===== config.mk =====
export PLATFORM = asap7
export DESIGN_NAME = mem_spm_bus_if
export DESIGN_NICKNAME = d
export VERILOG_FILES = /design/src/rtl/mem_spm_bus_if.sv
export SDC_FILE = /design/constraint.sdc
export NUM_CORES = 1
export LEC_CHECK = 0
export ABC_AREA = 1
export BUFFER_PORTS_ARGS = -buffer_cell BUFx4_ASAP7_75t_R
export CORE_ASPECT_RATIO = 0.9
export CORE_MARGIN = 2
export CORE_UTILIZATION = 40
export CORNER = WC
export DETAILED_ROUTE_END_ITERATION = 10
export PLACE_DENSITY_LB_ADDON = 0.15
export SYNTH_ARGS = -nofsm -noshare
export SYNTH_HDL_FRONTEND = slang
export SYNTH_SLANG_ARGS = --single-unit

===== constraint.sdc =====
# times in ps, capacitances in fF
create_clock -name clk -period 600 [get_ports clk]
set_input_delay 0 -clock clk [delete_from_list [all_inputs] [get_ports clk]]
set_output_delay 0 -clock clk [all_outputs]
set_load 1 [all_outputs]

===== src/rtl/mem_spm_bus_if.sv =====
// MEM-stage memory-access front end: steers each load/store either to the
// scratchpad (zero wait states) or to the shared system bus via a
// request/grant/ready handshake, stalls the pipeline during bus accesses,
// and holds bus read data until the pipeline can take it.
// Optional feature macro: MEM_BUS_TIMEOUT_EN (bus-ready timeout with bus_err pulse).
module mem_spm_bus_if #(
    parameter int          ADDR_W     = 30,
    parameter int          DATA_W     = 32,
    parameter int          SPM_ADDR_W = 12,
    parameter logic [2:0]  SPM_SEL    = 3'b001
`ifdef MEM_BUS_TIMEOUT_EN
    ,
    parameter int          TIMEOUT_CYC = 255
`endif
) (
    input  logic                  clk,
    input  logic                  reset,
    input  logic                  stall,
    input  logic                  flush,
    input  logic [ADDR_W-1:0]     addr,
    input  logic                  as_,
    input  logic                  rw,
    input  logic [DATA_W-1:0]     wr_data,
    output logic [DATA_W-1:0]     rd_data,
    output logic                  busy,
    output logic [SPM_ADDR_W-1:0] spm_addr,
    output logic                  spm_as_,
    output logic                  spm_rw,
    output logic [DATA_W-1:0]     spm_wr_data,
    input  logic [DATA_W-1:0]     spm_rd_data,
    output logic                  bus_req_,
    input  logic                  bus_grnt_,
    output logic [ADDR_W-1:0]     bus_addr,
    output logic                  bus_as_,
    output logic                  bus_rw,
    output logic [DATA_W-1:0]     bus_wr_data,
    input  logic [DATA_W-1:0]     bus_rd_data,
    input  logic                  bus_rdy_,
    output logic                  bus_err
);

    typedef enum logic [1:0] {ST_IDLE, ST_REQ, ST_ACCESS, ST_STALL} state_t;

    state_t              r_state, w_state_next;
    logic                r_bus_req, w_bus_req_next;
    logic                r_bus_as, w_bus_as_next;
    logic                r_bus_rw, w_bus_rw_next;
    logic [ADDR_W-1:0]   r_bus_addr, w_bus_addr_next;
    logic [DATA_W-1:0]   r_bus_wr_data, w_bus_wr_data_next;
    logic [DATA_W-1:0]   r_rd_buf, w_rd_buf_next;
    logic                w_spm_hit;
    logic                w_access;

`ifdef MEM_BUS_TIMEOUT_EN
    localparam int CNT_W = ($clog2(TIMEOUT_CYC + 1) > 8) ? $clog2(TIMEOUT_CYC + 1) : 8;
    logic [CNT_W-1:0]    r_cnt, w_cnt_next;
    logic                r_bus_err, w_bus_err_next;
`endif

    assign w_spm_hit   = (addr[ADDR_W-1 -: 3] == SPM_SEL);
    assign w_access    = ~as_ & ~flush;

    // Scratchpad side is a pure pass-through except for the strobe.
    assign spm_addr    = addr[SPM_ADDR_W-1:0];
    assign spm_rw      = rw;
    assign spm_wr_data = wr_data;

    assign bus_req_    = r_bus_req;
    assign bus_as_     = r_bus_as;
    assign bus_rw      = r_bus_rw;
    assign bus_addr    = r_bus_addr;
    assign bus_wr_data = r_bus_wr_data;

`ifdef MEM_BUS_TIMEOUT_EN
    assign bus_err     = r_bus_err;
`else
    assign bus_err     = 1'b0;
`endif

    // Next-state, next-register values and combinational pipeline outputs.
    always_comb begin
        w_state_next       = r_state;
        w_bus_req_next     = r_bus_req;
        w_bus_as_next      = 1'b1;       // strobe is a single-cycle pulse
        w_bus_rw_next      = r_bus_rw;
        w_bus_addr_next    = r_bus_addr;
        w_bus_wr_data_next = r_bus_wr_data;
        w_rd_buf_next      = r_rd_buf;
        busy               = 1'b0;
        rd_data            = r_rd_buf;
        spm_as_            = 1'b1;
`ifdef MEM_BUS_TIMEOUT_EN
        w_cnt_next         = r_cnt;
        w_bus_err_next     = 1'b0;
`endif
        case (r_state)
            ST_IDLE: begin
                if (w_access) begin
                    if (w_spm_hit) begin
                        // RAM read latency is absorbed by the MEM/WB register.
                        spm_as_ = 1'b0;
                        rd_data = spm_rd_data;
                    end else begin
                        busy               = 1'b1;
                        w_bus_req_next     = 1'b0;
                        w_bus_addr_next    = addr;
                        w_bus_rw_next      = rw;
                        w_bus_wr_data_next = wr_data;
                        w_state_next       = ST_REQ;
                    end
                end
            end
            ST_REQ: begin
                busy = 1'b1;
                if (!bus_grnt_) begin
                    w_bus_as_next = 1'b0;
                    w_state_next  = ST_ACCESS;
`ifdef MEM_BUS_TIMEOUT_EN
                    w_cnt_next    = '0;
`endif
                end
            end
            ST_ACCESS: begin
                if (!bus_rdy_) begin
                    // Forward immediately and keep a copy in case the pipeline stalls.
                    rd_data        = bus_rd_data;
                    w_rd_buf_next  = bus_rd_data;
                    w_bus_req_next = 1'b1;
                    w_state_next   = stall ? ST_STALL : ST_IDLE;
`ifdef MEM_BUS_TIMEOUT_EN
                end else if (r_cnt == CNT_W'(TIMEOUT_CYC - 1)) begin
                    w_rd_buf_next  = '0;
                    w_bus_req_next = 1'b1;
                    w_bus_err_next = 1'b1;
                    w_state_next   = stall ? ST_STALL : ST_IDLE;
                end else begin
                    busy       = 1'b1;
                    w_cnt_next = r_cnt + 1'b1;
`else
                end else begin
                    busy = 1'b1;
`endif
                end
            end
            ST_STALL: begin
                if (!stall) begin
                    w_state_next = ST_IDLE;
                end
            end
            default: begin
                w_state_next = ST_IDLE;
            end
        endcase
    end

    // State and bus-side registers; reset overrides everything.
    always_ff @(posedge clk) begin
        if (reset) begin
            r_state       <= ST_IDLE;
            r_bus_req     <= 1'b1;
            r_bus_as      <= 1'b1;
            r_bus_rw      <= 1'b1;
            r_bus_addr    <= '0;
            r_bus_wr_data <= '0;
            r_rd_buf      <= '0;
`ifdef MEM_BUS_TIMEOUT_EN
            r_cnt         <= '0;
            r_bus_err     <= 1'b0;
`endif
        end else begin
            r_state       <= w_state_next;
            r_bus_req     <= w_bus_req_next;
            r_bus_as      <= w_bus_as_next;
            r_bus_rw      <= w_bus_rw_next;
            r_bus_addr    <= w_bus_addr_next;
            r_bus_wr_data <= w_bus_wr_data_next;
            r_rd_buf      <= w_rd_buf_next;
`ifdef MEM_BUS_TIMEOUT_EN
            r_cnt         <= w_cnt_next;
            r_bus_err     <= w_bus_err_next;
`endif
        end
    end

endmodule


==> results of run 1 <==
[synth_stat cells (all sizes together)]
master  instances  area, um2
OAI21          34      3.966
AO22            1     0.1312
NAND3           2     0.3208
BUF            94      7.567
OA21          152      15.51
OR3             2     0.1750
AOI211         32      5.599
AND3           35      3.062
INV           105      4.680
AND2            4     0.3499
NOR2          105      9.244
NAND2           7     0.7290
TIELO           1    0.04374
AOI21           1     0.1166
OR2             1    0.08748
DFFHQN         99      28.87
AO21           38      3.324
NOR3            1     0.1604
[registers in the layout, summed over array words and instances, names as in the netlist]
register     count
r_state          2
bus_wr_data     32
r_rd_buf        32
bus_req_         1
bus_as_          1
bus_addr        30
bus_rw           1
[layout make-up]
class / count / area share (%)
inverters: 105 / 3.645
repair buffers: 547 / 37.12
multi-input cells: 415 / 33.01
well taps: 100 / 2.250
flip-flops and latches: 99 / 22.29
clock inverters: 6 / 0.8550
clock buffers: 10 / 0.7987
tie cells: 1 / 0.03375
[kinds of logic after synthesis]
logic type / after synthesis / synth area share (%)
flops: 99 / 34.39
compound gates: 258 / 34.13
other cells: 1 / 0.05211
buf+inv: 199 / 14.59
simple gates: 157 / 16.83
[worst paths after layout]
check                                start  cells after the start              end  slack [ps]
worst max-delay path            r_state[1]                      7             busy          65
worst min-delay path                 reset                      5       r_state[0]           6
worst max register to register  r_state[1]                      8  bus_wr_data[30]         130
worst min register to register    bus_req_                      3         bus_req_          94
[metrics by stage]
stage | util (%) | cells
5_1_grt | 63.27 | 1283
2_1_floorplan | - | 714
3_5_place_dp | 53.15 | 1012
3_3_place_gp | 53.15 | 1012
6_report | 63.27 | 1283
4_1_cts | 61.56 | 1235
[per-layer routing]
metal | vias to the layer above | global-route usage [%] | wire length [um] | share of wire [%]
M1 | 3203 | - | - | -
M2 | 3863 | 17.43 | 921 | 36
M3 | 451 | 15.93 | 1130 | 44
M4 | 163 | 7.383 | 381 | 15
M5 | 0 | 3.638 | 161 | 6.2
M6 | 0 | 0 | 0 | 0
M7 | - | 0 | 0 | 0
[report_power, final]
part / total, mW / leakage, nW / internal, mW / switching, mW
Combinational: 0.321 / 1720 / 0.171 / 0.148
Sequential: 0.213 / 264 / 0.198 / 0.0149
Clock: 0.0889 / 28.8 / 0.0299 / 0.0589
[critical path, stage by stage, from the launching register on]
cell      delay [ps]
DFFHQNx1         121
NAND2x2           46
INVx3             25
NAND2x2           27
NOR2x2            28
BUFx2             80
OR3x1             63
BUFx4             43
==> out/qor.yml, run 1 <==
run_status: "completed"
arrival_ps: 535
drt.antenna.violating_nets: 0
design.die.area_um2: 341.9
boundaryPins: 279
post_drt_wl_per_cell_um: 2.022
synthCells: 714
cts.hold.buffers_added: 207
grt_setup_unrepaired: "false"
routabilityCongestion: 0.5584
cap_viol_max_count: 0
syn_avg_cell_area_um2: 0.1176
fin_setup_tns_ps: 0
diodes: 0
final_design_area_no_fill_um2: 129.6
grt.overflow.total: 0
layout_worst_path_cycle_share_pct: 89.15
finClkSkew_ps: 7.175
leading_cell_type_in_the_layout_fill_and_taps_excluded: "BUFx4"
row_count: 50
yosys_register_bits: 99
min_path_type: "primary input to register"
post_dp_cell_area_um2: 108.9
drive_gt1_share_pct: 61.62
cts_tree: "done"
layout_common_cells: "BUFx4 (286), BUFx2 (265), OA21x2 (152)"
finish.net_count: 1312
pin_count_of_the_biggest_net_entering_global_routing: 63
firstDrtPassIters: 3
multiInputGateArea_um2: 42.78
wirelength_um: 2594
total_power_uw: 622.8
cts_setup_buffers: 0
first_global_vias: 7501
crit_type: "register to output pin"
postCtsResizedCells: 0
tritoncts_num_sinks: 99
post-route-worst-setup-slack_ps: 65.10
globalRouteTotalUtil_pct: 8.946
dieHeight_um: 17.74
seq_area_frac_synth_pct: 34.39
maximum_operating_frequency_mhz: 1870
vdd.ir_drop.worst_mv: 1.928
floorplan.initialDensity_pct: 40.98
timing.hold.ws_ps: 6.225
port_buffers: 277
max_slew_headroom_pct: 36.33
fillerInstances: 1100
yosysUniqueCellTypes: 26
ctsHtreeMaxLevel: 3
setup.worst_path.end_class: "output pin"
floorplan.die.width_um: 19.27
yosysWarnings: 1
wire_length_of_the_first_global_routing_pass_um: 3947
critical_path.startpoint_type: "register"
p_per_area_mw_per_mm2: 4806
cts_made_buffers: 9
mappedNetlistArea_um2: 83.94
finalHoldViolCount: 0
setup_violations: 0
drtIter0Drc: 170
max-clock-path-buffers: 2
clk_latency_ps: 99
final_max_slew_viol_count: 0
timing.critical_path.required_ps: 600
area_of_the_core_region_um2: 204.8
maximum_fanout_along_the_worst_path: 29
sequential_cell_area_um2: 28.88
dr_total_vias: 7680
area_growth_syn_to_layout_pct: 54.40
max_slew.worst_pin.slew_ps: 203.7
detailedPlacementHpwl_um: 1852
mappedNetlistNets: 848
clkSlewWorstSetupHoldPaths_ps: 48
static-leakage-power_nw: 2018
place_worst_setup_slack_ps: 162.7
remaining_design_rule_violation_count: 0
root_buffer_cell: "BUFx4"
fin_crit_ps: 534.9
vias_per_cell: 5.986
No activity file was read; power rests on OpenSTA's default activity.
==> inputs of run 2 (changes only) <==
==> constraint.sdc (replaced) <==
# times in ps, capacitances in fF
create_clock -name clk -period 500 [get_ports clk]
set_input_delay 0 -clock clk [delete_from_list [all_inputs] [get_ports clk]]
set_output_delay 0 -clock clk [all_outputs]
set_load 1 [all_outputs]
==> run 2 against run 1 <==
Effect of this change: critical path type unchanged; setup slack got worse by 51 ps; global-route usage down 0.080 points; largest power group unchanged; critical endpoint unchanged; cell area hardly changed; die area unchanged; highest routed layer unchanged; clock-buffer cell count stayed put; critical path depth unchanged.
==> out/qor.yml, run 2 (synthesized netlist as in run 1, its figures left out) <==
final_design_area_no_fill_um2: 129.6  # about the same
row_count: 50  # unchanged
wirelength_um: 2639  # +1.7%
critical_path.startpoint_type: "register"
post_drt_wl_per_cell_um: 2.059  # +1.8%
root_buffer_cell: "BUFx4"
crit_type: "register to output pin"
boundaryPins: 279  # unchanged
crit_path_end: "busy"
max_slew_headroom_pct: 39.67  # +3.3 points
post_dp_cell_area_um2: 108.8  # about the same
dieHeight_um: 17.74  # unchanged
pin_count_of_the_biggest_net_entering_global_routing: 63  # unchanged
total_power_uw: 750.6  # +21%
firstDrtPassIters: 4  # +1
finish.net_count: 1312  # unchanged
finClkSkew_ps: 6.295  # -0.8796 ps
ff2ff_setup_slack_ps: 37  # -93 ps
layout_common_cells: "BUFx4 (286), BUFx2 (258), OA21x2 (152)"
fin_crit_ps: 485.4
diodes: 0  # unchanged
static-leakage-power_nw: 2041  # +1.1%
rr_startpoint: "r_state[0]"
timing.critical_path.from: "r_state[0]"
drive_gt1_share_pct: 61.59  # about the same
floorplan.die.width_um: 19.27  # unchanged
grt.overflow.total: 0  # unchanged
port_buffers: 277  # unchanged
area_growth_syn_to_layout_pct: 54.46  # about the same
final_core_utilization_pct: 63.29  # about the same
routabilityCongestion: 0.5550  # -0.61%
tritoncts_num_sinks: 99  # unchanged
dr_total_vias: 7775  # +1.2%
multiInputGateArea_um2: 42.78  # unchanged
floorplan.initialDensity_pct: 40.98  # unchanged
finalHoldViolCount: 0  # unchanged
leading_cell_type_in_the_layout_fill_and_taps_excluded: "BUFx4"
layout_worst_path_cycle_share_pct: 97.09
cts_tree: "done"
cts_made_buffers: 9  # unchanged
cp_common_cell: "NAND2x2"
remaining_design_rule_violation_count: 0  # unchanged
first_global_vias: 7465  # -0.48%
final_max_slew_viol_count: 0  # unchanged
timing.hold.ws_ps: 3.256  # -2.968 ps
worstPathCellList: "NAND2x2, INVx3, NAND2x2, NOR2x2, BUFx16f, OR3x1, BUFx4"
ctsHtreeMaxLevel: 3  # unchanged
fillerInstances: 1092  # -0.73%
r2r_end: "r_state[0]"
ff2ff_path_depth: 9  # +1
setup_violations: 0  # unchanged
worst_path_largest_cell_delay_ps: 121  # about the same
area_of_the_core_region_um2: 204.8  # unchanged
crit_slowest_cell: "DFFHQNx2"
maximum_operating_frequency_mhz: 2060
design.die.area_um2: 341.9  # unchanged
globalRouteTotalUtil_pct: 8.866  # -0.080 points
max_slew.worst_pin.slew_ps: 193.1  # -10.69 ps
fin_setup_tns_ps: 0  # unchanged
timing.critical_path.required_ps: 500  # -100 ps
wire_length_of_the_first_global_routing_pass_um: 3925  # -0.56%
detailedPlacementHpwl_um: 1812  # -2.1%
clk_latency_ps: 96  # -2 ps
clkSlewWorstSetupHoldPaths_ps: 43  # -4 ps
drtIter0Drc: 69  # -59%
run_status: "completed"
cap_viol_max_count: 0  # unchanged
p_per_area_mw_per_mm2: 5789  # +20%
vias_per_cell: 6.065  # +1.3%
setup.worst_path.end_class: "output pin"
drt.antenna.violating_nets: 0  # unchanged
arrival_ps: 485  # -49 ps
vdd.ir_drop.worst_mv: 2.321  # +20%
min_path_type: "primary input to register"
max-clock-path-buffers: 2  # unchanged
sequential_cell_area_um2: 28.88  # unchanged
maximum_fanout_along_the_worst_path: 31  # +6.9%
[run 2: cell count changes in the layout (fill, tap and decap cells not counted), sizes merged]
cell     before  now
CKINVDC       2    0
INV         109  110
[run 2: how the worst min path moves through the flow]
stage	slack, ps	from	cells after the start	to
2_1_floorplan	-5	reset	1	r_state[0]
3_3_place_gp	41	reset	2	r_state[0]
3_5_place_dp	40	reset	2	r_state[0]
4_1_cts	-28	bus_rd_data[17]	3	r_rd_buf[17]
5_1_grt	-0.4	stall	5	r_state[1]
6_report	3	stall	5	r_state[1]
[run 2: repair_timing]
| item | CTS | global route |
|---|---|---|
| endpoints found under the setup margin | 19 | 33 |
| pin swaps | 0 | 2 |
| gates resized for setup | 4 | 11 |
| gates cloned | 0 | 1 |
| setup buffers | 1 | 1 |
| hold buffers | 206 | 48 |
| hold endpoints to repair | 99 | 26 |
[run 2: per-stage QoR]
| step | cells | worst slack [ps] |
|---|---|---|
| 6_report | 1282 | 14.55 |
| 5_1_grt | 1282 | -6.107 |
| 4_1_cts | 1232 | -0.6959 |
| 3_5_place_dp | 1010 | 43.66 |
| 3_3_place_gp | 1010 | 48.85 |
| 2_1_floorplan | 714 | 118.5 |
[run 2: report_power, final]
| part | total, mW | switching, mW | internal [mW] |
|---|---|---|---|
| combinational | 0.395 | 0.181 | 0.212 |
| sequential | 0.255 | 0.0172 | 0.238 |
| clock | 0.100 | 0.0637 | 0.0366 |
[run 2: cell type report]
cell class	count	area share [%]
Clock buffer	10	0.8659
Clock inverter	5	0.3486
Inverter	105	3.655
Multi-Input combinational cell	415	33.00
Sequential cell	99	22.28
Tap cell	100	2.249
Tie cell	1	0.03374
Timing Repair Buffer	547	37.57
[run 2: routing by layer]
| layer | part of all wire (%) | wire length (um) | track usage (%) | vias up |
|---|---|---|---|---|
| M5 | 5.3 | 140 | 2.932 | 0 |
| M1 | - | - | - | 3202 |
| M4 | 15 | 388 | 7.096 | 158 |
| M3 | 45 | 1182 | 16.48 | 472 |
| M2 | 35 | 928 | 17.26 | 3943 |
| M6 | 0 | 0 | 0 | 0 |
| M7 | 0 | 0 | 0 | - |
[run 2: critical path, delay by kind of cell, from the launching register on]
kind	cells	cell delay (ps)
AND/OR/NAND/NOR	4	146
flip-flops	1	121
buffers and inverters	3	111
==> inputs of run 3 (changes only) <==
--- a/config.mk
+++ b/config.mk
@@ -13,6 +13,7 @@
 export CORNER = WC
 export DETAILED_ROUTE_END_ITERATION = 10
 export PLACE_DENSITY_LB_ADDON = 0.15
+export REMOVE_ABC_BUFFERS = 1
 export SYNTH_ARGS = -nofsm -noshare
 export SYNTH_HDL_FRONTEND = slang
 export SYNTH_SLANG_ARGS = --single-unit
==> run 3 against run 2 <==
Effect of this change: clock skew is 1.3 ps higher; core utilization rose by 0.82 points; die area is the same; largest cell class unchanged.
==> out/qor.yml, run 3 (synthesized netlist as in run 1, its figures left out) <==
switchingPower_uw: 269.2  # +2.8%
critical_path.startpoint_type: "register"
finClkSkew_ps: 7.604  # +1.309 ps
min_delay_startpoint: "addr[29]"
clkSlewWorstSetupHoldPaths_ps: 48  # +5 ps
internal_power_uw: 516.0  # +6.0%
setup_violations: 0  # unchanged
wire_length_of_the_first_global_routing_pass_um: 3927  # about the same
worstPathCellList: "BUFx2, NOR2x2, BUFx2, AND3x1, AOI211x1, OAI21x1, BUFx4"
layout_common_cells: "BUFx4 (286), BUFx2 (266), OA21x2 (152)"
boundaryPins: 279  # unchanged
crit_type: "register to output pin"
globalRouteTotalUtil_pct: 8.831  # -0.035 points
critical_path.n_buffers_inverters: 3  # unchanged
dieHeight_um: 17.74  # unchanged
worst_path_largest_cell_delay_ps: 106  # -15 ps
cts_tree: "done"
detailedPlacementHpwl_um: 1800  # -0.65%
final_design_area_no_fill_um2: 131.3  # +1.3%
post_dp_cell_area_um2: 108.9  # +0.13%
finalHoldViolCount: 0  # unchanged
area_growth_syn_to_layout_pct: 56.45
p_per_area_mw_per_mm2: 5995  # +3.6%
clk_latency_ps: 100  # +3 ps
timing.critical_path.max_delay_family: "buffers and inverters"
total_power_uw: 787.3  # +4.9%
max_slew.worst_pin.slew_ps: 242.7  # +49.60 ps
diodes: 0  # unchanged
area_of_the_core_region_um2: 204.8  # unchanged
floorplan.initialDensity_pct: 40.98  # unchanged
routabilityCongestion: 0.5475  # -1.4%
firstDrtPassIters: 4  # unchanged
floorplan.die.width_um: 19.27  # unchanged
ctsHtreeMaxLevel: 3  # unchanged
cp_common_cell: "BUFx2"
max_slew_headroom_pct: 24.17  # -15 points
vdd.ir_drop.worst_mv: 2.510  # +8.2%
drt.antenna.violating_nets: 0  # unchanged
clkPwrFrac_pct: 17.3  # +3.9 points
maximum_fanout_along_the_worst_path: 6  # -81%
port_buffers: 277  # unchanged
row_count: 50  # unchanged
final_max_slew_viol_count: 0  # unchanged
final_core_utilization_pct: 64.11  # +0.82 points
seq_power_share_pct: 32.4  # -1.6 points
cts_made_buffers: 9  # unchanged
design.die.area_um2: 341.9  # unchanged
timing.critical_path.from: "r_state[1]"
max-clock-path-buffers: 2  # unchanged
finish.net_count: 1317  # +0.38%
drive_gt1_share_pct: 61.78  # +0.19 points
min_path_type: "primary input to register"
run_status: "completed"
leading_cell_type_in_the_layout_fill_and_taps_excluded: "BUFx4"
maximum_operating_frequency_mhz: 2117  # +2.8%
timing.critical_path.required_ps: 500  # about the same
remaining_design_rule_violation_count: 0  # unchanged
setup.worst_path.end_class: "output pin"
vias_per_cell: 6.016  # -0.80%
grt_setup_unrepaired: "false"
static-leakage-power_nw: 2060  # +0.94%
share_comb_of_total_power_pct: 50.3  # -2.3 points
pin_count_of_the_biggest_net_entering_global_routing: 65  # +3.2%
wirelength_um: 2575  # -2.4%
arrival_ps: 472  # -13 ps
drtIter0Drc: 90  # +30%
layout_worst_path_cycle_share_pct: 94.46  # -2.6 points
dr_total_vias: 7749  # -0.33%
crit_slowest_cell: "DFFHQNx1"
first_global_vias: 7507  # +0.56%
rr_startpoint: "r_state[0]"
tritoncts_num_sinks: 99  # unchanged
fin_crit_ps: 472.3  # -13.15 ps
swShare_pct: 34.19  # -0.71 points
root_buffer_cell: "BUFx4"
grt.overflow.total: 0  # unchanged
cap_viol_max_count: 0  # unchanged
post_drt_wl_per_cell_um: 1.999  # -2.9%
## run 3: worst min-delay path, stage by stage
cell    delay [ps]
BUFx2           23
BUFx4           38
AND3x1          24
AO21x1          25
AND2x2          27
## run 3: layout make-up
class,instances,area [um2]
Fill cell,1109,73.53
Timing Repair Buffer,552,48.92
Multi-Input combinational cell,415,42.84
Sequential cell,99,28.88
Inverter,105,4.724
Tap cell,100,2.916
Clock buffer,12,1.910
Clock inverter,4,1.094
Tie cell,1,0.04374
## run 3: metrics by stage
step	cells	setup WS, ps	hold slack, ps	setup TNS, ps
global placement	1012	44.62	39.66	0
finish	1288	27.71	9.692	0
CTS	1237	2.118	-33.98	0
detailed placement	1012	42.45	39.96	0
floorplan	620	-384.8	-5.136	-37968
global route	1288	1.159	1.245	0
## run 3: layer usage
| metal | GRT usage, % | up-vias | wire length (um) | part of all wire [%] |
|---|---|---|---|---|
| M1 | - | 3213 | - | - |
| M2 | 17.17 | 3868 | 885 | 34 |
| M3 | 17.98 | 471 | 1258 | 49 |
| M4 | 3.944 | 195 | 248 | 9.6 |
| M5 | 3.975 | 2 | 183 | 7.1 |
| M6 | 0 | 0 | 0 | 0 |
| M7 | 0 | - | 0 | 0 |
## run 3: power by group through the flow
stage	Sequential [mW]	Combinational, mW	Clock (mW)
finish	0.255	0.396	0.136
global route	0.257	0.416	0.144
CTS	0.255	0.388	0.138
detailed placement	0.264	0.347	0
global placement	0.264	0.347	0
floorplan	0.273	0.200	0
## run 3: worst paths after layout
kind,end,cells after the start,slack [ps]
setup / recovery,rd_data[22],7,28
hold / removal,bus_addr[29],5,10
setup reg to reg,bus_addr[8],7,51
hold reg to reg,bus_req_,3,91
## run 3: repair_timing
action	4_1_cts	5_1_grt
endpoints found under the hold margin	99	26
gates resized for setup	6	8
hold buffers	207	50
setup endpoints to repair	27	33
setup buffers	2	1
